`src/rtl/load_store_unit.sv`:
```
// load_store_unit
//   Initiator side of the word-wide data memory port. Accepts one load/store
//   request at a time from the execute stage and drives the memory address,
//   write data and write enable. Supports byte, halfword and word accesses.
//   Load data is returned sign- or zero-extended. The memory only writes
//   whole words, so sub-word stores are done as read-modify-write.
//
//   Optional feature macro: LSU_MISALIGN_TRAP_EN
//     defined   : misaligned halfword/word requests complete immediately with
//                 rsp_err = 1 and no memory access.
//     undefined : misalignment is ignored (halfword uses addr[1], word ignores
//                 addr[1:0]) and rsp_err is always 0.
//
//   Ports
//     clk, rst_n       clock, asynchronous active-low reset
//     req_valid/ready  request handshake (accept on valid && ready)
//     req_we           1 = store, 0 = load
//     req_size         00 byte, 01 halfword, 10/11 word
//     req_signed       load extension: 1 = sign, 0 = zero
//     req_addr         byte address
//     req_wdata        right-aligned store data
//     rsp_valid        one-cycle completion pulse
//     rsp_rdata        extended load data (0 for stores and errors)
//     rsp_err          misaligned access flag
//     mem_addr         word-aligned memory address
//     mem_wdata        memory write data
//     mem_wren         memory write enable (4'b0000 or 4'b1111)
//     mem_rdata        combinational memory read data of mem_addr
module load_store_unit #(
  parameter int unsigned ADDR_BITS = 18
) (
  input  logic        clk,
  input  logic        rst_n,
  input  logic        req_valid,
  output logic        req_ready,
  input  logic        req_we,
  input  logic [1:0]  req_size,
  input  logic        req_signed,
  input  logic [31:0] req_addr,
  input  logic [31:0] req_wdata,
  output logic        rsp_valid,
  output logic [31:0] rsp_rdata,
  output logic        rsp_err,
  output logic [31:0] mem_addr,
  output logic [31:0] mem_wdata,
  output logic [3:0]  mem_wren,
  input  logic [31:0] mem_rdata
);

  typedef enum logic [1:0] {
    S_IDLE,
    S_ACCESS,
    S_WRITE,
    S_RESP
  } state_t;

  state_t      state;
  logic        we_q;
  logic [1:0]  size_q;
  logic        signed_q;
  logic [31:0] addr_q;
  logic [31:0] wdata_q;
  logic [31:0] rdata_q;
  logic        err_q;

  logic        req_misaligned;
  logic [31:0] load_ext;
  logic [31:0] merged;
  logic [7:0]  byte_lane;
  logic [15:0] half_lane;

`ifdef LSU_MISALIGN_TRAP_EN
  always_comb begin
    req_misaligned = 1'b0;
    if (req_size[1])
      req_misaligned = (req_addr[1:0] != 2'b00);
    else if (req_size[0])
      req_misaligned = req_addr[0];
  end
`else
  assign req_misaligned = 1'b0;
`endif

  // Lane extraction and sign/zero extension of the addressed load data.
  always_comb begin
    byte_lane = mem_rdata[{addr_q[1:0], 3'b000} +: 8];
    half_lane = addr_q[1] ? mem_rdata[31:16] : mem_rdata[15:0];
    load_ext  = mem_rdata;
    if (!size_q[1]) begin
      if (size_q[0])
        load_ext = {{16{signed_q & half_lane[15]}}, half_lane};
      else
        load_ext = {{24{signed_q & byte_lane[7]}}, byte_lane};
    end
  end

  // Old memory word with the addressed store lane replaced.
  always_comb begin
    merged = mem_rdata;
    if (size_q[0])
      merged[{addr_q[1], 4'b0000} +: 16] = wdata_q[15:0];
    else
      merged[{addr_q[1:0], 3'b000} +: 8] = wdata_q[7:0];
  end

  // wdata_q doubles as the mem_wdata register: it holds the right-aligned
  // store data after accept and is overwritten with the merged word before
  // WRITE, so the memory only ever sees registered write data.
  always_ff @(posedge clk or negedge rst_n) begin
    if (!rst_n) begin
      state    <= S_IDLE;
      we_q     <= 1'b0;
      size_q   <= '0;
      signed_q <= 1'b0;
      addr_q   <= '0;
      wdata_q  <= '0;
      rdata_q  <= '0;
      err_q    <= 1'b0;
    end else begin
      case (state)
        S_IDLE: begin
          if (req_valid) begin
            we_q     <= req_we;
            size_q   <= req_size;
            signed_q <= req_signed;
            addr_q   <= req_addr;
            wdata_q  <= req_wdata;
            rdata_q  <= '0;
            err_q    <= req_misaligned;
            state    <= req_misaligned ? S_RESP : S_ACCESS;
          end
        end
        S_ACCESS: begin
          if (!we_q) begin
            rdata_q <= load_ext;
            state   <= S_RESP;
          end else if (size_q[1]) begin
            state <= S_RESP;
          end else begin
            wdata_q <= merged;
            state   <= S_WRITE;
          end
        end
        S_WRITE: state <= S_RESP;
        S_RESP:  state <= S_IDLE;
        default: state <= S_IDLE;
      endcase
    end
  end

  assign req_ready = (state == S_IDLE);
  assign rsp_valid = (state == S_RESP);
  assign rsp_rdata = rdata_q;
  assign rsp_err   = err_q;
  assign mem_wdata = wdata_q;
  assign mem_addr  = {addr_q[31:ADDR_BITS], addr_q[ADDR_BITS-1:2], 2'b00};

  // Decoded from state and latched request only; an asynchronous reset
  // forces IDLE and therefore drops the enable at once.
  assign mem_wren = ((state == S_WRITE) || (state == S_ACCESS && we_q && size_q[1]))
                    ? '1 : '0;

endmodule

```
`config.mk`:
```
export PLATFORM = asap7
export DESIGN_NAME = load_store_unit
export DESIGN_NICKNAME = d
export VERILOG_FILES = /design/src/rtl/load_store_unit.sv
export SDC_FILE = /design/constraint.sdc
export NUM_CORES = 1
export LEC_CHECK = 0
export BUFFER_PORTS_ARGS = -buffer_cell BUFx2_ASAP7_75t_R
export CAP_MARGIN = 20
export CORE_MARGIN = 1.5
export CORE_UTILIZATION = 36
export CORNER = BC
export CTS_BUF_LIST = BUFx8_ASAP7_75t_R
export DETAILED_ROUTE_END_ITERATION = 12
export GPL_ROUTABILITY_DRIVEN = 0
export GPL_TIMING_DRIVEN = 0
export PLACE_DENSITY_LB_ADDON = 0.3
export REMOVE_ABC_BUFFERS = 1
export SYNTH_ARGS = -nofsm -noshare
export SYNTH_HDL_FRONTEND = slang
export SYNTH_SLANG_ARGS = --single-unit
```
`constraint.sdc`:
```
# times in ps, capacitances in fF
create_clock -name clk -period 200 [get_ports clk]
set_input_delay 10 -clock clk [delete_from_list [all_inputs] [get_ports clk]]
set_output_delay 10 -clock clk [all_outputs]
set_load 2 [all_outputs]
```
### After elaboration in Yosys (flattened, before gate mapping)

Index checks and enable logic that the tools add are counted.

* reductions and logical operators: 8
* bitwise gates (word level): 2
* equal/unequal tests: 7
* shifts and indexed selects: 5
* $add $sub $neg: 2
* muxes and demuxes: 18

Operators by type and width (number)
* 32-bit 2-to-1 mux: 8
* 32-bit one-hot mux with 2 select lines: 2
* 32-bit bitwise mux: 2
* 16-bit by 7-bit variable shift with 32-bit output, first input constant: 1
* 8-bit by 7-bit variable shift with 32-bit output, first input constant: 1
* 16-bit by 7-bit indexed part select with 32-bit output: 1
* 32-bit by 6-bit indexed part select with 8-bit output: 1
* 8-bit by 7-bit indexed part select with 32-bit output: 1
* 16-bit 2-to-1 mux: 1
* 5-bit negator with 7-bit output: 2
* 2-bit inequality test, second input constant: 4
* 2-bit one-hot mux with 4 select lines: 1
* 2-bit equality test, second input constant: 2
* 4-bit 2-to-1 mux: 1
* 4-bit AND reduction: 1
* 3-bit AND reduction: 1
* 1-bit AND: 2
* 2-bit by 1-bit equality test with 1-bit output, second input constant: 1
* 1-bit logical AND: 2
* 2-bit zero test: 1
* 1-bit 2-to-1 mux: 2
* 2-bit 2-to-1 mux: 1
* 2-bit AND reduction: 1
* 2-bit nonzero test: 1
* 1-bit logical OR: 1

* output and inout port bits: 103
* flip-flop bits (word level): 102

### Depth between registers and ports, before layout

Gate-level depths: netlist of the first run.

* depth in word-level cells: 7
* gate-level depth with buffers: 8
* mapped depth without buffers: 4

### Worst setup path after synthesis of the first run

No wires, ideal clock.

* kind: register -> output
* start: register state[0]
* end: output mem_wren[1]
* arrival: 174.6 ps
* stages on the path, launching flop included: 9
* path buffers: 4
* setup slack: 15.4 ps
* data required time: 190.0 ps
* path through: DFFASRHQNx1 > BUFx6f > INVx4 > BUFx12f > AND2x4 > BUFx3 > AND3x1 > AO21x1 > BUFx2

* cells in the longest elaborated chain, start to end: 5

RTL lines
* start: declaration: RTL line 57 `state_t state;`
* start signal: assignment: RTL line 130 `state <= req_misaligned ? S_RESP : S_ACCESS;`
* 2-bit by 1-bit equality test with 1-bit output: RTL line 160 `assign mem_wren = ((state == S_WRITE) || (state == S_ACCESS && we_q && size_q[1]))`
* 1-bit logical AND (2 in series): RTL line 160
* 1-bit logical OR *: RTL line 160
* 4-bit 2-to-1 mux *: RTL line 161 `? '1 : '0;`
* end: declaration: RTL line 46 `output logic [3:0] mem_wren,`

Every way passes the cells marked *; elsewhere a longest branch is shown, timed or not.

### Worst setup path in the final report of the first run

* start: register state[1]
* end: register rdata_q[18] (netlist: rsp_rdata[18])

* cells in the longest elaborated chain, start to end: 3

RTL lines
* 2-bit by 1-bit equality test with 1-bit output / 2-bit zero test (equally long branches): RTL line 120 `case (state)`
* 2-bit inequality test (no line) / 2-bit nonzero test (equally long branches)
* 3-bit AND reduction (no line)
* end signal: assignment: RTL line 135 `rdata_q <= load_ext;`
* end: declaration: RTL line 63 `logic [31:0] rdata_q;`

Several ways; a longest one is shown, not always the timed one.
A chain may end at the register's enable or synchronous reset.

==> results summary, run 1 <==
The flow ran to the end, but the final reports show violations. The checks that failed: setup timing. The final hold violation count is 0. The number of cells on the worst hold path came out at 4.

The synthesized area divided by synthesized cell count is 0.131 um^2. The nature of the critical path endpoint is a flop. The worst-skew pair later-pin latency came out at 44 ps. The cell at the root of the clock tree is BUFx8. The antenna cell count is 0. The total via count in the routed design is 9121. In this run the critical register-to-register path is captured at rsp_rdata[18]. The wire length of the first global-routing pass is 4820 um. TritonCTS built the clock tree. After synthesis the netlist holds a flip-flop and latch count of 102. STA classifies the critical path startpoint as a flop. In this run the critical register-to-register path is launched from state[1]. The startpoint of the worst hold path is req_size[1]. The first-pass detailed-route iteration total is 4.

In this run the cell area measured after placement is 113 um^2. The analysis attributes to cell leakage a power of 68.2 nW. Counting every instance in the synthesized netlist gives 737.

The die is 19.4 um wide. The maximum number of pins on one net before global-route repair is 42. The top cell type by area accounts for 40.0% of the synthesized area. The total setup violations reported at the end of the flow is 20. The area of the core is 265 um^2. Total power for the finished layout comes to 0.00595 W. The clock tree buffer depth is 2.

The cell depth of the worst flop-to-flop path is 8. Measured on the finished design, the core utilization comes to 50.2%. The average wire per cell in the routed design came out at 2.62 um. Summed over all layers, the global routing overflow is 0. Setup repair after global routing could not meet its margin everywhere. The worst setup path is of the flop to flop kind. The worst clock skew on the final layout is 3.07 ps. The minimum setup slack among reg-to-reg paths came out at -3 ps. The overall die height came out at 19.4 um.

The number of global-route vias before repair is 7834. Power spread over the standard cell area amounts to 44700 mW/mm^2. The reported max-cap violation count is 0. The worst ir drop on vdd came out at 11500 uV. Leaving out fill and tap cells, the most frequent cell in the layout is BUFx2. The shortest clock period the worst path allows after layout is 203 ps.

The path class of the tightest hold or removal check is input port to flop. The number of input and output port buffers inserted is 202. The final-stage net count is 1254. The smallest setup slack after layout came out at -3.40 ps. The number of top-level design ports came out at 206. The required time of the critical path came out at 230 ps. The total clock sinks is 102.

The total stage count of the critical path came out at 8. The detailed-route DRC error count came out at 0. The largest total area in the synthesized netlist belongs to DFFASRHQNx1. The slew at the pin with the worst max-slew slack came out at 139 ps. The area enclosed by the die boundary came out at 376 um^2. The post-route cell area came out at 133 um^2.

The detailed-route wire length came out at 3340 um. After legalization and detailed placement, the total HPWL measured 2120 um. The worst hold path endpoint is size_q[1]. The clock-pin slew on the worst setup and hold paths is 16 ps. For this run, the number of Yosys warnings is 1. Among all stages on the critical path, the largest delay is contributed by DFFASRHQNx1. The number of placement rows is 60. The arrival time of data at the critical path endpoint is 234 ps. The number of H-tree levels is 3. By area the synthesized netlist is led by DFFASRHQNx1 40%, AO21x1 7.9%, BUFx2 6.1%.

The headroom to the max-slew limit came out at 56.5%. Grouping stages by cell kind, the critical path spends the most delay in buffers and inverters. The ratio of routed vias to standard cells came out at 7.15. In this run the remaining antenna-violating nets after routing total 0.

The post-synthesis to final-layout area growth came out at 37.5%. Adding up every negative setup slack in the final design gives -30.9 ps. The number of max-slew violations in the final report is 0.

The number of buffers and inverters on the critical path is 4. The peak clock frequency supported by timing came out at 4920 MHz. The count of unique library cells instantiated by Yosys came out at 41. Walking the worst path, the cells encountered are BUFx6f > BUFx3 > AND3x4 > BUFx3 > AO31x2 > BUFx6f > OAI21x1 > AO32x1. The initial core utilization came out at 36.5%. The sequential share of the synthesized area is 40.0%. The TritonCTS buffer count came out at 9. In this run the worst path has a maximum fanout of 9. Cells with a size suffix above 1 make up 49.6% of the layout. The top cell types in the final layout, fill and taps aside, are 321 x BUFx2, 120 x INVx1, 102 x DFFASRHQNx1, 102 x TIEHIx1, 85 x AO21x1. The cell area after synthesis is 96.8 um^2. Before CTS, the worst setup slack after placement is -176 ps. The post-route clock period utilization is 102%. The peak per-stage delay on the critical path is 47 ps. The total routing usage reported by global routing is 10.2%. The number of DRC markers in iteration 0 came out at 372.
power by group:
part / internal, W / leakage (nW) / switching, W / total [W]
sequential: 0.00128 / 11.8 / 0.000179 / 0.00146
combinational: 0.00192 / 54.5 / 0.00203 / 0.00395
clock: 0.000231 / 1.89 / 0.000312 / 0.000544
cells by family (layout without fill, tap and decap cells):
kind of cell              count (synthesis)  in the layout  synth area share, %
DFF                                     102            102                 40.0
other                                     2            105               0.0904
and+or+nand+nor                         135            140                 12.6
AOI/OAI and AO/OA                       274            274                 33.4
buffers and inverters                   223            534                 13.8
xor gates and xnor gates                  1              1                0.166
synth_stat cells:
library cell,n
AND3x1,18
NOR3x1,1
AO222x2,7
BUFx12f,1
AND4x1,1
OAI21x1,19
AO211x2,8
INVx3,1
INVx2,1
AO32x1,40
AO22x1,2
OA31x2,1
BUFx4f,1
OR5x1,1
NAND2x1,13
XOR2x2,1
INVx4,1
TIEHIx1,1
AND2x2,49
DFFASRHQNx1,102
AO31x2,9
AOI22x1,9
OR3x1,34
AO221x1,15
OA211x2,36
OA21x2,24
OAI22x1,1
AOI21x1,16
AO21x1,87
BUFx2,81
NOR2x1,4
INVx1,123
BUFx3,10
BUFx6f,4
OR2x2,8
AND2x4,1
TIELOx1,1
NAND2x2,1
OR4x2,1
OR4x1,2
NAND3x1,1
metal layers:
metal | GRT usage [%] | vias up | routed length (um)
M7 | 0 | - | 0
M3 | 20.1 | 754 | 1570
M5 | 2.47 | 0 | 127
M4 | 3.75 | 123 | 450
M6 | 0 | 0 | 0
M1 | - | 3254 | -
M2 | 23.4 | 4990 | 1190
how the worst max path moves through the flow:
stage / endpoint / slack, ps / from
after global placement: mem_wdata[7] / -311 / state[1]
after floorplan: mem_wdata[10] / -195 / state[1]
final: rsp_rdata[18] / -3 / state[1]
after CTS: mem_wren[1] / -0.8 / state[1]
after global routing: mem_wren[1] / -6 / state[1]
after detailed placement: mem_wdata[3] / -176 / addr_q[1]
worst reg2reg max path, delay by kind of cell, from the launching register on:
kind	cells	stage delay [ps]
buffers and inverters	4	69
AOI/OAI and AO/OA	3	51
DFF	1	47
and+or+nand+nor	1	23
stage by stage:
stage / cells / hold slack (ps)
6_report: 1276 / 1.22
5_1_grt: 1276 / 0.0374
4_1_cts: 1265 / 0.0506
3_5_place_dp: 1070 / 30.0
3_3_place_gp: 1065 / 27.5
2_1_floorplan: 743 / -6.90
timing repair:
item	in CTS	in global routing
endpoints found under the setup margin	108	57
pin swaps	7	5
gates resized for setup	29	6
hold endpoints to repair	116	2
cloned	6	3
hold buffers	121	2
setup buffers	52	6
state kept, by name, summed over array words and instances (netlist names):
register	cells
size_q	2
state	2
mem_wdata	32
we_q	1
addr_q	32
rsp_rdata	32
signed_q	1
area by class of cell:
type                            count  area [um^2]
Timing Repair inverter              2        0.117
Sequential cell                   102         38.7
Timing Repair Buffer              390         31.9
Tie cell                          105         4.59
Clock inverter                      7         1.11
Inverter                          126         5.73
Fill cell                        1434          132
Tap cell                          120         3.50
Multi-Input combinational cell    415         45.9
Clock buffer                        9         1.57
Note: power is estimated with default switching activity, not from simulation.
==> run 2: changes to the inputs <==
==> constraint.sdc (replaced) <==
# times in ps, capacitances in fF
create_clock -name clk -period 165 [get_ports clk]
set_input_delay 8.25 -clock clk [delete_from_list [all_inputs] [get_ports clk]]
set_output_delay 8.25 -clock clk [all_outputs]
set_load 2 [all_outputs]
==> results summary, run 2 (synthesized netlist as in run 1, its figures left out) <==
The run finished, with violations left. The checks that failed: setup timing. The finished layout holds 1334 standard cells, fillers aside. The post-route clock period utilization is 124%. The overall die height came out at 19.4 um. The wire length of the first global-routing pass is 5060 um.

Of the cells placed in the final design, the portion with a size suffix greater than 1 is 52.1%. The detailed-route wire length came out at 3530 um. The placed instance count came out at 1070. After clock tree synthesis, the clock-pin slew on the worst setup and hold paths is 18 ps. The minimum setup slack among reg-to-reg paths is -39 ps. Detailed placement finished with a half-perimeter wire length of 2120 um. The cell-internal power is 0.00445 W. The portion of total power attributed to sequential cells is 23.2%. CTS saw 102 sinks. Setup repair after global routing could not meet its margin everywhere. The number of DRC markers in iteration 0 is 325. The cell area power density is 54200 mW/mm^2.

Leaving out fill and tap cells, the most frequent cell in the layout is BUFx2. The leftover overflow at the end of global routing came out at 0. The library cells used most frequently in the layout, excluding fill and tap cells, are 345 x BUFx2, 121 x INVx1, 102 x DFFASRHQNx1, 102 x TIEHIx1, 84 x AO21x1. The number of H-tree levels is 3. The number of input and output port buffers inserted came out at 202. After layout, the worst setup slack is -39.2 ps. The share of total power dissipated in the clock network is 8.6%. In this run the worst path has a maximum fanout of 7. The class of the most critical setup path is flop to flop. The switching portion of total power is 41.8%. At the worst endpoint, the required time is 196 ps. The worst-skew pair later-pin latency came out at 44 ps. The first-pass detailed-route iteration total came out at 4. The peak clock frequency supported by timing came out at 4900 MHz. The arrival time of data at the critical path endpoint came out at 235 ps.

The ratio of routed vias to standard cells came out at 7.20. STA classifies the critical path endpoint as a flop. The tightest min-delay check is of the input port to asynchronous set/reset pin type. The number of global-route vias before repair is 8259.

The total via count in the routed design is 9607. The share of the core filled with cells is 53.1%. The worst ir drop on vdd is 14000 uV.

The reg-to-reg critical path startpoint is state[0]. The post-route antenna net violation count came out at 0. The sum of internal, switching and leakage power came out at 0.00763 W.

For this design the static power due to leakage is 76.7 nW. The antenna cell count is 0. The maximum number of pins on one net before global-route repair came out at 38. The TritonCTS buffer count is 9. The total setup violations reported at the end of the flow came out at 107. The worst clock skew on the final layout came out at 3.56 ps. The number of max-slew violations in the final report is 0. The final-stage net count is 1312. The worst register-to-register path has a depth of 8.

The area of the core came out at 265 um^2. After floorplanning, the core was divided into 60 placement rows. The detailed-route DRC error count is 0.

The critical register-to-register path endpoint is rsp_rdata[19]. The floorplan step defined a die boundary enclosing 376 um^2. The total routing usage reported by global routing came out at 10.7%.

TritonCTS built the clock tree. The reported max-cap violation count came out at 0. In this run the clock root is driven by a BUFx8. The clock tree buffer depth came out at 2. The average wire per cell in the routed design came out at 2.64 um. The power spent charging and discharging nets is 0.00319 W. The final hold violation count came out at 0. 206 I/O pins were placed. The die width came out at 19.4 um.

The headroom to the max-slew limit came out at 60.2%. The combinational cell fraction of total power came out at 68.1%. Relative to the synthesized area, the layout overhead comes to 45.4%.

The initial core utilization came out at 36.5%. The shortest clock period the worst path allows after layout is 204 ps. At the pin with the least slew margin, the transition time is 127 ps. The kind of launch point of the worst setup path is a flop.
==> run 2: cell types whose count changed in the layout (fill, tap and decap cells not counted), moves of 2 or more <==
cell	previous run	this run
INVx2	5	3
BUFx2	321	345
BUFx12f	4	9
BUFx6f	15	36
AND2x4	1	10
AND2x2	49	40
BUFx3	42	47
==> run 2: what timing repair did <==
| action | CTS | global route |
|---|---|---|
| pin swaps | 34 | 13 |
| gates resized for setup | 87 | 17 |
| hold buffers | 145 | 2 |
| endpoints found under the hold margin | 120 | 2 |
| setup buffers | 72 | 6 |
| endpoints found under the setup margin | 108 | 106 |
| cloned | 15 | 8 |
==> run 2: layout make-up <==
cell class / instances / area [um^2]
clock inverter: 7 / 1.11
timing repair buffer: 445 / 38.5
tie: 105 / 4.59
timing repair inverter: 4 / 0.262
inverter: 126 / 5.82
tap: 120 / 3.50
multi-input combinational: 416 / 46.7
fill: 1413 / 124
clock buffer: 9 / 1.57
sequential: 102 / 38.7
==> run 2: metrics by stage <==
step / instance area (um^2) / worst slack (ps) / hold slack [ps] / setup TNS [ps]
global route: 141 / -40.9 / 0.164 / -3213
detailed placement: 113 / -211 / 28.2 / -17508
finish: 141 / -39.2 / 0.905 / -3025
CTS: 139 / -34.2 / 0.114 / -2290
global placement: 112 / -346 / 25.7 / -29460
floorplan: 93.5 / -230 / -8.65 / -19854
==> run 2: how the worst max path moves through the flow <==
stage	from	endpoint	depth (start not counted)
floorplan	state[1]	mem_wdata[10]	3
global placement	state[1]	mem_wdata[7]	3
detailed placement	addr_q[1]	mem_wdata[3]	4
CTS	state[1]	mem_wren[1]	6
global route	state[1]	mem_wren[2]	6
finish	state[0]	rsp_rdata[19]	8
==> run 2: power by group through the flow <==
stage / Sequential, W / Clock [W] / Combinational (W)
after floorplan: 0.00197 / 0 / 0.00288
after global placement: 0.00204 / 0 / 0.00382
after detailed placement: 0.00204 / 0 / 0.00380
after CTS: 0.00177 / 0.000665 / 0.00501
after global routing: 0.00179 / 0.000691 / 0.00537
final: 0.00177 / 0.000659 / 0.00520
==> run 2: routing by layer <==
layer / track usage [%] / routed length (um) / vias to the layer above / part of all wire, %
M1: - / - / 3371 / -
M2: 24.2 / 1230 / 5208 / 35
M3: 21.0 / 1670 / 883 / 47
M4: 3.70 / 476 / 145 / 13
M5: 3.54 / 154 / 0 / 4.4
M6: 0 / 0 / 0 / 0
M7: 0 / 0 / - / 0
==> run 2: critical path, stage by stage, from the launching register on <==
cell and delay [ps]:
DFFASRHQNx1 48, BUFx3 18, BUFx6f 16, AND3x4 22, BUFx6f 14, AO31x2 22
BUFx6f 18, OAI21x1 9, AO32x1 18
==> run 3: changes to the inputs <==
--- a/config.mk
+++ b/config.mk
@@ -10,7 +10,6 @@
 export CORE_MARGIN = 1.5
 export CORE_UTILIZATION = 36
 export CORNER = BC
-export CTS_BUF_LIST = BUFx8_ASAP7_75t_R
 export DETAILED_ROUTE_END_ITERATION = 12
 export GPL_ROUTABILITY_DRIVEN = 0
 export GPL_TIMING_DRIVEN = 0
==> results summary, run 3 (synthesized netlist as in run 1, its figures left out) <==
The flow ran to the end, but the final reports show violations. The checks that failed: setup timing. The cell area after placement is 113 um^2.

The worst clock skew on the final layout is 4.63 ps. The die width is 19.4 um. The area of the core came out at 265 um^2. The first-pass detailed-route iteration total came out at 5. The worst pin sits at a relative slew slack of 54.3%. The initialized floorplan defines 60 standard-cell rows. In this run the power spent charging and discharging nets is 0.00318 W.

The post-route cell area came out at 146 um^2. The ratio of routed vias to standard cells came out at 7.05. The smallest setup slack after layout is -46.1 ps.

The top cell types in the final layout, fill and taps aside, are 427 x BUFx2, 121 x INVx1, 102 x DFFASRHQNx1, 102 x TIEHIx1, 85 x AO21x1. The number of global-route vias before repair came out at 8518. Detailed routing inserted a total of 9991 vias. The worst setup path is launched from a flop. The number of antenna diodes in the final layout is 0. After detailed routing, the wire length on M2 is 1250 um.

The layout cell share with drive strength beyond 1 came out at 55.2%. The combinational cell fraction of total power is 69.2%. Entering global routing, the biggest net connects 38 pins.

The wire length on M3 came out at 1690 um. After detailed routing, the average wire length per cell comes to 2.54 um. The reported max-cap violation count came out at 0. In this run the deepest clock path goes through 2 buffers. The slew at the pin with the worst max-slew slack came out at 146 ps.

The initial core utilization is 36.5%. The overall die height is 19.4 um. The number of top-level design ports is 206. The required time of the critical path is 204 ps. The number of max-slew violations in the final report came out at 0. VDD sags by at most 13100 uV.

Of all nets on the critical path, the largest fanout is 5. Setup repair after global routing could not meet its margin everywhere. The cell depth of the worst flop-to-flop path is 9. Of the total power, the clock network draws 7.6%.

The reg-to-reg critical path startpoint is state[1]. The min-delay analysis places its worst path in the category input port to flop. The tree built by TritonCTS fans out to 102 sinks.

The total overflow left after global routing is 0. Clock tree synthesis selected as its root buffer the cell BUFx4. The detailed placer's ending HPWL came out at 2120 um. Counting the buffers created by CTS gives 9. The portion of total power attributed to sequential cells is 23.2%. The routed design could run at a clock period as short as 211 ps.

Leaving out fill and tap cells, the most frequent cell in the layout is BUFx2. The leakage power summed over all cells is 78.9 nW. The peak clock frequency supported by timing is 4740 MHz. In this run the worst setup path begins at state[1]. The switching portion of total power came out at 42.0%.

At the later pin of the worst-skew pair, clock insertion delay measures 52 ps. The wire length of the first global-routing pass is 5210 um. The critical register-to-register path endpoint is rsp_rdata[21]. The sum of internal, switching and leakage power is 0.00759 W.

The area enclosed by the die boundary came out at 376 um^2. The detailed-route DRC error count is 0. The share of the core filled with cells came out at 55.2%.

The cell-internal power is 0.00440 W. The post-synthesis to final-layout area growth came out at 51.1%. The final-layout worst hold slack came out at 1.37 ps. The final-stage net count is 1396.

TritonCTS built the clock tree. The worst setup path is of the flop to flop kind. The M4 wire length is 462 um. The worst register-to-register path has a setup slack of -46 ps. The number of cells on the worst hold path is 5.

The cell area power density came out at 51900 mW/mm^2. The number of input and output port buffers inserted is 202. The arrival time of data at the critical path endpoint came out at 250 ps. Global routing consumed, over all layers together, 11.0% of the routing resources. The routed design has 3600 um of wire. Setup violations remaining at the end of the flow were counted as 107.

For the final routed database, the setup TNS stands at -3583 ps. The detail route stage leaves a number of antenna-violating nets equal to 0. The nature of the critical path endpoint is a flop.

The clock tree synthesis step divided the H-tree into 3 levels. The final hold violation count is 0. The endpoint of the worst setup timing path is rsp_rdata[21]. The post-route clock period utilization came out at 128%.

The clock-pin slew on the worst setup and hold paths came out at 27 ps. The number of DRC markers in iteration 0 is 325.
run 3: cell types whose count changed in the layout (fill, tap and decap cells not counted), sizes merged:
cell | previous run | this run
BUF | 454 | 540
INV | 135 | 133
run 3: what timing repair did:
action,4_1_cts,5_1_grt
pin swaps,48,33
hold buffers,216,15
cloned,16,3
endpoints found under the hold margin,133,15
setup buffers,74,12
endpoints found under the setup margin,108,106
resized for setup,86,13
run 3: cell type report:
type | count | area (um^2)
fillers | 1391 | 119
multi-input cells | 416 | 46.6
repair buffers | 530 | 44.8
flip-flops and latches | 102 | 38.7
inverters | 126 | 5.74
tie cells | 105 | 4.59
well taps | 120 | 3.50
clock buffers | 10 | 1.15
clock inverters | 6 | 1.05
repair inverters | 3 | 0.175
run 3: worst min path at each step:
stage,endpoint,slack [ps],startpoint
2_1_floorplan,addr_q[0],-9,rst_n
3_3_place_gp,state[0],26,req_valid
3_5_place_dp,state[0],28,req_valid
4_1_cts,addr_q[12],0.08,req_addr[12]
5_1_grt,size_q[0],-0.09,req_size[0]
6_report,addr_q[11],1,req_addr[11]
run 3: power by group through the flow:
| stage | Combinational, W | Sequential (W) | Clock, W |
|---|---|---|---|
| after floorplan | 0.00288 | 0.00197 | 0 |
| after global placement | 0.00382 | 0.00204 | 0 |
| after detailed placement | 0.00380 | 0.00204 | 0 |
| after CTS | 0.00511 | 0.00176 | 0.000579 |
| after global routing | 0.00543 | 0.00178 | 0.000602 |
| final | 0.00525 | 0.00176 | 0.000575 |
run 3: stage by stage:
| stage | cells | setup slack, ps |
|---|---|---|
| 5_1_grt | 1418 | -52.4 |
| 2_1_floorplan | 743 | -230 |
| 4_1_cts | 1392 | -43.0 |
| 3_5_place_dp | 1070 | -211 |
| 6_report | 1418 | -46.1 |
| 3_3_place_gp | 1065 | -346 |
run 3: critical path, stage by stage (launching register included):
cell,delay [ps]
DFFASRHQNx1,49
BUFx6f,18
BUFx4f,14
BUFx6f,13
AND3x4,20
BUFx6f,15
AO31x2,20
BUFx6f,17
OAI21x1,9
AO32x1,20
run 3: routing by layer:
layer,share of wire (%),vias to the layer above,track usage (%)
M4,13,146,3.49
M1,-,3539,-
M2,35,5444,24.6
M7,0.17,-,0.193
M6,0.056,2,0.0483
M5,5.2,4,3.40
M3,47,856,21.9
